$ cat config.mk
export PLATFORM = ihp-sg13g2
export DESIGN_NAME = uart_tx_arbiter_flat
export DESIGN_NICKNAME = d
export VERILOG_FILES = /design/src/rtl/uart_tx_arbiter_if.sv /design/src/rtl/uart_tx_arbiter.sv /design/src/flat_wrapper.sv
export SDC_FILE = /design/constraint.sdc
export NUM_CORES = 1
export LEC_CHECK = 0
export BUFFER_PORTS_ARGS = -buffer_cell sg13g2_buf_2
export CAP_MARGIN = 15
export CORE_MARGIN = 35
export CORE_UTILIZATION = 40
export CTS_BUF_LIST = sg13g2_buf_4 sg13g2_buf_8
export DETAILED_ROUTE_END_ITERATION = 10
export SKIP_LAST_GASP = 1
export SYNTH_ARGS = -nofsm -noshare
export SYNTH_HDL_FRONTEND = slang
export SYNTH_SLANG_ARGS = --single-unit
export TNS_END_PERCENT = 50
$ cat constraint.sdc
create_clock -name clk -period 2.5 [get_ports clk]
set_input_delay 0.375 -clock clk [delete_from_list [all_inputs] [get_ports clk]]
set_output_delay 0.375 -clock clk [all_outputs]
set_load 0.05 [all_outputs]
$ cat src/rtl/uart_tx_arbiter_if.sv
// Requester/Tx-engine bundle around the arbiter; master is the arbiter side,
// slave is the requesters plus the Tx engine.
interface uart_tx_arbiter_if #(
  parameter int N = 4
);
  logic [N-1:0]   req;
  logic [8*N-1:0] req_data;
  logic [N-1:0]   grant;
  logic           tx_send;
  logic [7:0]     tx_data;
  logic           tx_busy;
  logic           active;
  logic           err;

  modport master (
    input  req, req_data, tx_busy,
    output grant, tx_send, tx_data, active, err
  );

  modport slave (
    output req, req_data, tx_busy,
    input  grant, tx_send, tx_data, active, err
  );
endinterface

$ cat src/rtl/uart_tx_arbiter.sv
// Round-robin share of one UART Tx engine among N byte requesters; grant 1 clk and send 2 clks after req is sampled.
// Requesters hold req until granted; engine busy, start timeout and the inter-frame gap stall all new grants.
module uart_tx_arbiter #(
  parameter int N          = 4,
  parameter int GAP_CYCLES = 16,
  parameter int START_TO   = 1024
) (
  input  logic              clk,
  input  logic              rst_n,
  uart_tx_arbiter_if.master bus
);

  localparam int PW      = (N > 1) ? $clog2(N) : 1;
  localparam int CNT_MAX = (GAP_CYCLES > START_TO) ? GAP_CYCLES : START_TO;
  localparam int CW      = $clog2(CNT_MAX + 1);
  localparam logic [CW-1:0] TO_LAST  = CW'(START_TO - 1);
  localparam logic [CW-1:0] GAP_LAST = CW'((GAP_CYCLES > 0) ? GAP_CYCLES - 1 : 0);

  typedef enum logic [2:0] {
    IDLE,
    LOAD,
    SEND,
    WAIT_BUSY,
    WAIT_DONE,
    GAP
  } state_t;

  state_t        state, state_nxt;
  logic [PW-1:0] ptr, ptr_nxt;
  logic [PW-1:0] sel, sel_nxt;
  logic [PW-1:0] pick, idx;
  logic          pick_vld;
  logic [CW-1:0] cnt, cnt_nxt;
  logic [7:0]    tx_data_q, tx_data_nxt;

  // First requester at or after the pointer, wrapping modulo N.
  always_comb begin
    pick     = '0;
    pick_vld = 1'b0;
    idx      = ptr;
    for (int i = 0; i < N; i++) begin
      if (!pick_vld && bus.req[idx]) begin
        pick     = idx;
        pick_vld = 1'b1;
      end
      idx = (idx == PW'(N - 1)) ? '0 : idx + 1'b1;
    end
  end

  always_comb begin
    state_nxt   = state;
    ptr_nxt     = ptr;
    sel_nxt     = sel;
    cnt_nxt     = cnt;
    tx_data_nxt = tx_data_q;
    bus.grant   = '0;
    bus.tx_send = 1'b0;
    bus.err     = 1'b0;

    case (state)
      IDLE: begin
        if (pick_vld) begin
          sel_nxt   = pick;
          state_nxt = LOAD;
        end
      end

      // sel was latched in IDLE, so a req dropped now is still served.
      LOAD: begin
        bus.grant = {{(N-1){1'b0}}, 1'b1} << sel;
        for (int i = 0; i < N; i++) begin
          if (sel == PW'(i)) tx_data_nxt = bus.req_data[8*i +: 8];
        end
        ptr_nxt   = (sel == PW'(N - 1)) ? '0 : sel + 1'b1;
        state_nxt = SEND;
      end

      SEND: begin
        bus.tx_send = 1'b1;
        cnt_nxt     = '0;
        state_nxt   = WAIT_BUSY;
      end

      // Busy is level-tested: an engine that is already busy counts as started.
      WAIT_BUSY: begin
        if (bus.tx_busy) begin
          state_nxt = WAIT_DONE;
        end else if (cnt == TO_LAST) begin
          bus.err   = 1'b1;
          state_nxt = IDLE;
        end else begin
          cnt_nxt = cnt + 1'b1;
        end
      end

      WAIT_DONE: begin
        if (!bus.tx_busy) begin
          cnt_nxt   = '0;
          state_nxt = (GAP_CYCLES > 0) ? GAP : IDLE;
        end
      end

      GAP: begin
        if (cnt == GAP_LAST) state_nxt = IDLE;
        else                 cnt_nxt   = cnt + 1'b1;
      end

      default: state_nxt = IDLE;
    endcase
  end

  always_ff @(posedge clk or negedge rst_n) begin
    if (!rst_n) begin
      state     <= IDLE;
      ptr       <= '0;
      sel       <= '0;
      cnt       <= '0;
      tx_data_q <= 8'h00;
    end else begin
      state     <= state_nxt;
      ptr       <= ptr_nxt;
      sel       <= sel_nxt;
      cnt       <= cnt_nxt;
      tx_data_q <= tx_data_nxt;
    end
  end

  assign bus.tx_data = tx_data_q;
  assign bus.active  = (state != IDLE);

endmodule

$ cat src/flat_wrapper.sv
// flat-port wrapper written by rule: the top's interface ports become plain ports
module uart_tx_arbiter_flat 
#(
  parameter int N          = 4,
  parameter int GAP_CYCLES = 16,
  parameter int START_TO   = 1024
)
  (clk, rst_n, bus_req, bus_req_data, bus_tx_busy, bus_grant, bus_tx_send, bus_tx_data, bus_active, bus_err);
  uart_tx_arbiter_if #(.N(N)) bus_i ();
  input  logic clk;
  input  logic rst_n;
  input wire logic [$bits(bus_i.req)-1:0] bus_req;
  input wire logic [$bits(bus_i.req_data)-1:0] bus_req_data;
  input wire logic [$bits(bus_i.tx_busy)-1:0] bus_tx_busy;
  output wire logic [$bits(bus_i.grant)-1:0] bus_grant;
  output wire logic [$bits(bus_i.tx_send)-1:0] bus_tx_send;
  output wire logic [$bits(bus_i.tx_data)-1:0] bus_tx_data;
  output wire logic [$bits(bus_i.active)-1:0] bus_active;
  output wire logic [$bits(bus_i.err)-1:0] bus_err;
  assign bus_i.req = bus_req;
  assign bus_i.req_data = bus_req_data;
  assign bus_i.tx_busy = bus_tx_busy;
  assign bus_grant = bus_i.grant;
  assign bus_tx_send = bus_i.tx_send;
  assign bus_tx_data = bus_i.tx_data;
  assign bus_active = bus_i.active;
  assign bus_err = bus_i.err;
  uart_tx_arbiter #(.N(N), .GAP_CYCLES(GAP_CYCLES), .START_TO(START_TO)) u_core (.clk(clk), .rst_n(rst_n), .bus(bus_i));
endmodule
==> results of run 1 <==
## sequential cells by signal (all words and copies together) (netlist names)
signal / flops
u_core.sel: 2
u_core.bus.tx_data: 8
u_core.ptr: 2
u_core.cnt: 11
u_core.state: 3
## Yosys cell counts
cell / instances / area share (%)
sg13g2_nand4_1: 2 / 0.71
sg13g2_nor3_2: 1 / 0.53
sg13g2_xnor2_1: 1 / 0.48
sg13g2_nand2_1: 9 / 2.1
sg13g2_and4_1: 1 / 0.48
sg13g2_and3_1: 1 / 0.42
sg13g2_or2_1: 2 / 0.59
sg13g2_or2_2: 1 / 0.36
sg13g2_mux2_1: 11 / 6.5
sg13g2_buf_1: 5 / 1.2
sg13g2_nand3_1: 7 / 2.1
sg13g2_a21oi_1: 10 / 3.0
sg13g2_mux4_1: 8 / 10
sg13g2_or4_1: 1 / 0.48
sg13g2_nor2b_1: 4 / 1.2
sg13g2_o21ai_1: 16 / 4.8
sg13g2_or3_1: 4 / 1.7
sg13g2_and2_1: 5 / 1.5
sg13g2_nor2_1: 11 / 2.6
sg13g2_buf_2: 2 / 0.59
sg13g2_a22oi_1: 4 / 1.4
sg13g2_nand3b_1: 4 / 1.7
sg13g2_nor3_1: 10 / 3.0
sg13g2_nand2b_1: 10 / 3.0
sg13g2_dfrbpq_1: 26 / 42
sg13g2_inv_1: 5 / 0.89
sg13g2_nor4_2: 2 / 1.4
sg13g2_a221oi_1: 2 / 0.95
sg13g2_inv_8: 1 / 0.59
sg13g2_buf_4: 2 / 0.95
sg13g2_nor2_2: 1 / 0.36
sg13g2_a21o_1: 7 / 2.9
## final cells by class
class                           count  share of cell area [%]
Multi-Input combinational cell    135                    45.9
Clock inverter                      2                   0.302
Sequential cell                    26                    35.4
Inverter                            6                    1.26
Timing Repair Buffer               62                    15.2
Clock buffer                        5                    2.02
## worst reg2reg max path, stage delays in order (launching register included)
cell             delay (ps)
sg13g2_dfrbpq_1         250
sg13g2_nand4_1          370
sg13g2_or4_1            290
sg13g2_a22oi_1          320
sg13g2_or3_1            160
sg13g2_nand3_1           80
## layer usage
metal	wire [microns]	GRT usage, %
Metal2	4560	11.5
Metal3	2500	5.28
Metal4	64	0
Metal5	0	0
## logic make-up (layout without fill, tap and decap cells)
| family | Yosys count | in the layout |
|---|---|---|
| simple gates | 76 | 76 |
| buf+inv | 15 | 75 |
| mux | 19 | 19 |
| compound gates | 39 | 39 |
| xor+xnor | 1 | 1 |
| flops | 26 | 26 |
## report_power, final
part | internal (mW) | switching (mW)
Combinational | 0.374 | 0.437
Sequential | 0.748 | 0.0841
Clock | 0.0763 | 0.0858
## path summary, 6_finish.rpt
path,endpoint
setup / recovery,bus_err
hold / removal,u_core.bus.tx_data[0]$_DFFE_PN0P_
setup reg to reg,u_core.cnt[1]$_DFFE_PN0P_
hold reg to reg,u_core.bus.tx_data[0]$_DFFE_PN0P_
max in group asynchronous,u_core.bus.tx_data[7]$_DFFE_PN0P_
min in group asynchronous,u_core.cnt[2]$_DFFE_PN0P_
## metrics by stage
stage	cells	power, mW
floorplan	176	1.47
CTS	236	1.82
global route	236	1.91
finish	236	1.81
detailed placement	229	1.66
global placement	229	1.66
==> results.cfg, run 1 <==
[floorplanning]
placement_rows = 22
floorplan.die_area_sq_um = 24800
ioPinCount = 54
design.core.area_sq_um = 7260
tap-cell-count = 0
floorplan.initialDensity_pct = 42.1
die_height_microns = 157
chipWidth_microns = 157

[worst_setup_path]
timing.setup.critical_path_class = flip-flop to output port
cp_top_delay_family = simple AND/OR/NAND/NOR gates
timing.critical_path.slowest_cell_delay_ps = 370
timing.critical_path.depth = 5
arrival_ps = 1580
end_kind = output port
rrSetupSlack_ps = 910
crit_top_cell = sg13g2_and2_1
crit_start = u_core.cnt[0]$_DFFE_PN0P_
worstPathMaxFanout = 8
cp_cell_sequence = nand4_1 -> nor2_1 -> and2_1 -> and2_1 -> buf_2
path_buf_inv = 1
crit_slowest_cell = sg13g2_nand4_1
worst_ep_required_time_ps = 2120
ff2ff_path_depth = 5
timing.critical_path.from_type = flip-flop
timing.rr.start = u_core.cnt[0]$_DFFE_PN0P_

[cells_and_area]
mostFrequentLayoutCells = sg13g2_buf_2 (53), sg13g2_dfrbpq_1 (26), sg13g2_o21ai_1 (16)
multiInputGateArea_sq_um = 1650
final_area_sq_um = 3600
post_layout_util_pct = 49.6
layout_commonest_cell = sg13g2_buf_2
relative_area_change_from_synthesis_to_final_layout_pct = 17.9
register_area_sq_um = 1270
diodes = 0
final_layout_size_suffix_gt1_share_pct = 27.1
fillers = 436
nNetsFinal = 275

[cts]
cts_hold_buf = 0
worst_path_clk_slew_ps = 50
tritoncts_clock_tree = done
cts_resized = 0
cts_num_sinks = 26
cts-buffers-inserted = 5
ctsRootBufferMaster = sg13g2_buf_4
worstSkewPairLatency_ps = 190
cts_setup_buffers = 0
cts-root-to-sink-buffers = 2
cts_htree_levels = 2

[pwr]
vdd_ir_drop_max_v = 0.00931
power_leakage_nw = 245
power.density_nw_per_um2 = 501

[timing]
hold_violations = 0
period_share_pct = 78.1
rsz0062_at_grt = false
tightest_slew_margin_relative_to_the_limit_pct = 84.6
number_of_slew_limit_violations_in_the_final_report = 0
final_critical_path_setup_slack_ps = 548
tightestPinTransition_ps = 386
skew_ps = 3.73
timing.hold.ws_ps = 318
fin_crit_ps = 1950
setup_tns_ps = 0
final-setup-viol-count = 0
drv_fanout = 0
achievable-frequency_mhz = 512

[yosys]
seq_area_frac_synth_pct = 41.7
syn-cell-area_sq_um = 3060
syn_nets = 215
post_synth_and_or_nand_nor_area_fraction_pct = 24.1
syn_avg_cell_area_sq_um = 17.4
synth_comb_area_leader = simple AND/OR/NAND/NOR gates
post_synth_xor_area_fraction_pct = 0.475
muxShareOfSynthArea_pct = 16.5
synth_cell_type_count = 32
ys.warnings.count = 1
synth_compound_area_share_pct = 13.0
syn-instance-count = 176
synth-seq-cells = 26

[drt]
drt-wirelength-per-cell_microns = 30.2
routed_antenna_nets = 0
number_of_vias_in_the_routed_layout = 1440
avgViaCountPerCell = 6.10
detail_route.iter0.violations = 109
drc = 0
route.final.wire_length_mm = 7.12
drtPass1Iterations = 4

[place]
placement.setup.worst_slack_ps = 772
port-buffer-count = 53
dp.final_hpwl_mm = 5.98
gpl.final_weighted_congestion = 0.496
placed_area_sq_um = 3520

[global_route]
number_of_antenna_violations_at_the_first_check_in_global_routing = 0
grt_use_total_pct = 4.02
wire_length_of_the_first_global_routing_pass_mm = 10.6
via_count_of_the_first_global_routing_pass = 1534
grt_overflow_total = 0
grt_max_degree = 9

[hold_path]
worst_hold_path_type = flip-flop to flip-flop
hp-start = u_core.bus.tx_data[0]$_DFFE_PN0P_
min_path_cells = 1

[flow_run]
max_cap_viol_count = 0

[run_status]
run_status = finished clean
Power figures use the tool's default switching activity.
==> run 2, diff against run 1 <==
- PLACE_DENSITY: unset -> 0.66
- clock period: 2.5 -> 1.7 ns (I/O delays scaled with it)
==> results.cfg, run 2 (synthesized netlist as in run 1, its figures left out) <==
[worst_setup_path]
worst_ep_required_time_ps = 1440
cp_cell_sequence = nand3b_1 -> nor4_2 -> and2_1 -> and2_1 -> buf_2
crit_top_cell = sg13g2_and2_1
timing.critical_path.from_type = flip-flop
end_kind = output port
ff2ff_path_depth = 7
timing.critical_path.slowest_cell_delay_ps = 280
timing.setup.critical_path_class = flip-flop to output port
arrival_ps = 1300
crit_start = u_core.state[0]$_DFFE_PN0P_
crit_slowest_cell = sg13g2_dfrbpq_1
timing.rr.start = u_core.cnt[0]$_DFFE_PN0P_
worstPathMaxFanout = 5

[floorplanning]
floorplan.initialDensity_pct = 42.1
floorplan.die_area_sq_um = 24800
die_height_microns = 157
tap-cell-count = 0
chipWidth_microns = 157
ioPinCount = 54
placement_rows = 22
design.core.area_sq_um = 7260

[place]
gpl.final_weighted_congestion = 0.565
placement.setup.worst_slack_ps = 254
placed_area_sq_um = 3540
placed_cells_incl_taps = 232
dp.final_hpwl_mm = 5.94
port-buffer-count = 53

[drt]
drc = 0
drtPass1Iterations = 4
routed_antenna_nets = 0
route.final.wire_length_mm = 7.13
avgViaCountPerCell = 6.33
detail_route.iter0.violations = 95
number_of_vias_in_the_routed_layout = 1525
drt-wirelength-per-cell_microns = 29.6

[cells_and_area]
final_cell_count_without_fillers = 241
final_area_sq_um = 3640
number_of_flip_flops_in_the_largest_register = 11
final_layout_size_suffix_gt1_share_pct = 27.4
diodes = 0
nNetsFinal = 280
layout_commonest_cell = sg13g2_buf_2
mostFrequentLayoutCells = sg13g2_buf_2 (55), sg13g2_dfrbpq_1 (26), sg13g2_o21ai_1 (16)
registers.top_by_ff_count = u_core.cnt
relative_area_change_from_synthesis_to_final_layout_pct = 19.2

[cts]
cts-root-to-sink-buffers = 2
worst_path_clk_slew_ps = 50
cts_htree_levels = 2
cts_num_sinks = 26
cts_resized = 0
cts-buffers-inserted = 5
cts_setup_buffers = 0
worstSkewPairLatency_ps = 190
tritoncts_clock_tree = done
cts_hold_buf = 0
ctsRootBufferMaster = sg13g2_buf_4

[timing]
fin_crit_ps = 1550
rsz0062_at_grt = false
skew_ps = 3.07
setup_tns_ps = 0
achievable-frequency_mhz = 644
number_of_slew_limit_violations_in_the_final_report = 0
tightestPinTransition_ps = 423
final_critical_path_setup_slack_ps = 148
drv_fanout = 0
final-setup-viol-count = 0
tightest_slew_margin_relative_to_the_limit_pct = 83.1
period_share_pct = 91.3
hold_violations = 0

[flow_run]
max_cap_viol_count = 0

[global_route]
number_of_antenna_violations_at_the_first_check_in_global_routing = 0
grt_overflow_total = 0
metal2_usage_pct = 9.05
grt_use_total_pct = 3.83
gr-max-usage-layer = Metal2
grt_util_metal3_pct = 6.51
grt_util_metal4_pct = 0
wire_length_of_the_first_global_routing_pass_mm = 10.4
via_count_of_the_first_global_routing_pass = 1548
grt_max_degree = 9

[pwr]
power.density_nw_per_um2 = 736
vdd_ir_drop_max_v = 0.00469
power_leakage_nw = 243

[hold_path]
worst_hold_path_type = input port to async pin

[run_status]
run_status = finished clean
==> run 2: final timing paths <==
check / end / slack [ps]
max: bus_err / 150
min: u_core.cnt[2]$_DFFE_PN0P_ / 260
max reg2reg: u_core.cnt[0]$_DFFE_PN0P_ / 310
min reg2reg: u_core.bus.tx_data[4]$_DFFE_PN0P_ / 320
max in group asynchronous: u_core.ptr[0]$_DFFE_PN0P_ / 1140
min in group clk: u_core.bus.tx_data[4]$_DFFE_PN0P_ / 320
==> run 2: critical path: cells and delay by family (launching register included) <==
family	cells	cell delay, ps
flip-flops	1	280
AND/OR/NAND/NOR	4	680
buffers and inverters	1	140
==> run 2: stage by stage <==
| step | hold slack [ps] | util (%) | total power [mW] |
|---|---|---|---|
| 5_1_grt | 254 | 50.1 | 2.82 |
| 2_1_floorplan | 298 | - | 2.16 |
| 6_report | 264 | 50.1 | 2.68 |
| 3_3_place_gp | 309 | 48.8 | 2.46 |
| 4_1_cts | 258 | 49.9 | 2.70 |
| 3_5_place_dp | 310 | 48.8 | 2.46 |
==> run 2: area by class of cell <==
cell class                 count  area (sq um)
fill                         432          3620
multi-input combinational    135          1650
sequential                    26          1270
timing repair buffer          67           586
clock buffer                   5          72.6
inverter                       6          45.4
clock inverter                 2          10.9
==> run 2: per-layer routing <==
metal	vias up	share of wire, %	wire length, microns
Metal2	697	51	3600
Metal1	802	-	-
Metal4	0	2.0	140
Metal5	-	0	0
Metal3	26	47	3380
==> run 2: power breakdown <==
part	internal, mW	switching, mW	total [mW]
sequential	1.10	0.135	1.23
clock	0.112	0.126	0.238
combinational	0.560	0.647	1.21
total	1.77	0.908	2.68
==> run 3, diff against run 2 <==
- CTS_CLUSTER_SIZE: unset -> 5
- PLACE_DENSITY: 0.66 -> unset
- clock period: 1.7 -> 1.6 ns (I/O delays scaled with it)
==> results.cfg, run 3 (synthesized netlist as in run 1, its figures left out) <==
[place]
placement.setup.worst_slack_ps = 144
placed_cells_incl_taps = 234
gpl.final_weighted_congestion = 0.495
dp.final_hpwl_mm = 6.25
port-buffer-count = 53

[timing]
drv_fanout = 0
fin_crit_ps = 1510
final_critical_path_setup_slack_ps = 88.9
tightest_slew_margin_relative_to_the_limit_pct = 89.7
hold_violations = 0
final-setup-viol-count = 0
number_of_slew_limit_violations_in_the_final_report = 0
period_share_pct = 94.4
setup_tns_ps = 0
skew_ps = 9.20
tightestPinTransition_ps = 257
achievable-frequency_mhz = 662

[run_status]
run_status = finished clean

[global_route]
number_of_antenna_violations_at_the_first_check_in_global_routing = 0
grt_max_degree = 9
grt_use_total_pct = 4.10
grt_overflow_total = 0
via_count_of_the_first_global_routing_pass = 1546
wire_length_of_the_first_global_routing_pass_mm = 10.9

[cells_and_area]
number_of_flip_flops_in_the_largest_register = 11
mostFrequentLayoutCells = sg13g2_buf_2 (54), sg13g2_dfrbpq_1 (25), sg13g2_o21ai_1 (16)
diodes = 0
registers.top_by_ff_count = u_core.cnt
relative_area_change_from_synthesis_to_final_layout_pct = 20.1
final_cell_count_without_fillers = 244
nNetsFinal = 283
fillers = 415
layout_commonest_cell = sg13g2_buf_2
post_layout_util_pct = 50.5
final_layout_size_suffix_gt1_share_pct = 27.5

[floorplanning]
design.core.area_sq_um = 7260
floorplan.die_area_sq_um = 24800
floorplan.initialDensity_pct = 42.1
ioPinCount = 54
chipWidth_microns = 157
tap-cell-count = 0
placement_rows = 22
die_height_microns = 157

[pwr]
power_leakage_nw = 246
p_total_mw = 2.88
power.density_nw_per_um2 = 784
vdd_ir_drop_max_v = 0.00966

[cts]
cts_htree_levels = 2
tritoncts_clock_tree = done
ctsRootBufferMaster = sg13g2_buf_4
cts-root-to-sink-buffers = 2
worstSkewPairLatency_ps = 200
cts-buffers-inserted = 5
worst_path_clk_slew_ps = 50
cts_num_sinks = 26

[flow_run]
max_cap_viol_count = 0

[worst_setup_path]
arrival_ps = 1270
ff2ff_path_depth = 7
crit_start = u_core.state[2]$_DFFE_PN0P_
timing.setup.critical_path_class = flip-flop to output port
worst_ep_required_time_ps = 1360
timing.critical_path.from_type = flip-flop
timing.rr.start = u_core.cnt[1]$_DFFE_PN0P_
worstPathMaxFanout = 8
end_kind = output port

[drt]
number_of_vias_in_the_routed_layout = 1521
drt-wirelength-per-cell_microns = 30.6
route.final.wire_length_mm = 7.46
routed_antenna_nets = 0
drc = 0
detail_route.iter0.violations = 60
drtPass1Iterations = 4
avgViaCountPerCell = 6.23

[hold_path]
worst_hold_path_type = input port to async pin
==> run 3: cell types whose count changed in the layout (fill, tap and decap cells not counted) <==
cell,delta
sg13g2_buf_1,+3
sg13g2_buf_4,+1
sg13g2_dfrbpq_2,+1
sg13g2_dfrbpq_1,-1
sg13g2_buf_2,-1
==> run 3: timing repair <==
action	4_1_cts	5_1_grt
pin swaps	1	2
setup buffers	1	2
hold buffers	0	0
gates resized for setup	0	1
endpoints found under the setup margin	1	1
==> run 3: final cells by class <==
cell class | count | area [sq um] | share of cell area, %
timing repair buffer | 70 | 613 | 16.7
clock buffer | 5 | 72.6 | 1.98
clock inverter | 2 | 10.9 | 0.297
multi-input combinational | 135 | 1650 | 45.0
inverter | 6 | 45.4 | 1.24
sequential | 26 | 1280 | 34.8
==> run 3: path summary, 6_finish.rpt <==
check,endpoint,slack (ps)
setup reg to reg,u_core.cnt[2]$_DFFE_PN0P_,240
hold reg to reg,u_core.bus.tx_data[0]$_DFFE_PN0P_,320
max in group asynchronous,u_core.ptr[1]$_DFFE_PN0P_,1020
setup / recovery,bus_err,90
min in group clk,u_core.state[2]$_DFFE_PN0P_,300
hold / removal,u_core.cnt[0]$_DFFE_PN0P_,290
==> run 3: report_power, final <==
group | internal, mW | switching (mW)
sequential | 1.17 | 0.139
combinational | 0.604 | 0.701
clock | 0.119 | 0.141
==> run 3: metal layers <==
layer,GRT usage (%),routed length (microns),up-vias,share of wire [%]
Metal5,0,0,-,0
Metal4,0,112,0,1.5
Metal3,5.47,2680,14,36
Metal2,11.6,4670,701,63
Metal1,-,-,806,-
==> run 3: per-stage QoR <==
step,hold WS [ps],instance area (sq um)
2_1_floorplan,298,3060
5_1_grt,280,3670
6_report,292,3670
3_5_place_dp,309,3560
3_3_place_gp,309,3560
4_1_cts,290,3650
==> run 3: worst max-delay path, stage by stage, from the launching register on <==
cell             delay, ps
sg13g2_dfrbpq_1        250
sg13g2_nand3b_1        150
sg13g2_buf_4           110
sg13g2_nor4_2          110
sg13g2_and2_1          190
sg13g2_and2_1          120
sg13g2_buf_2           140
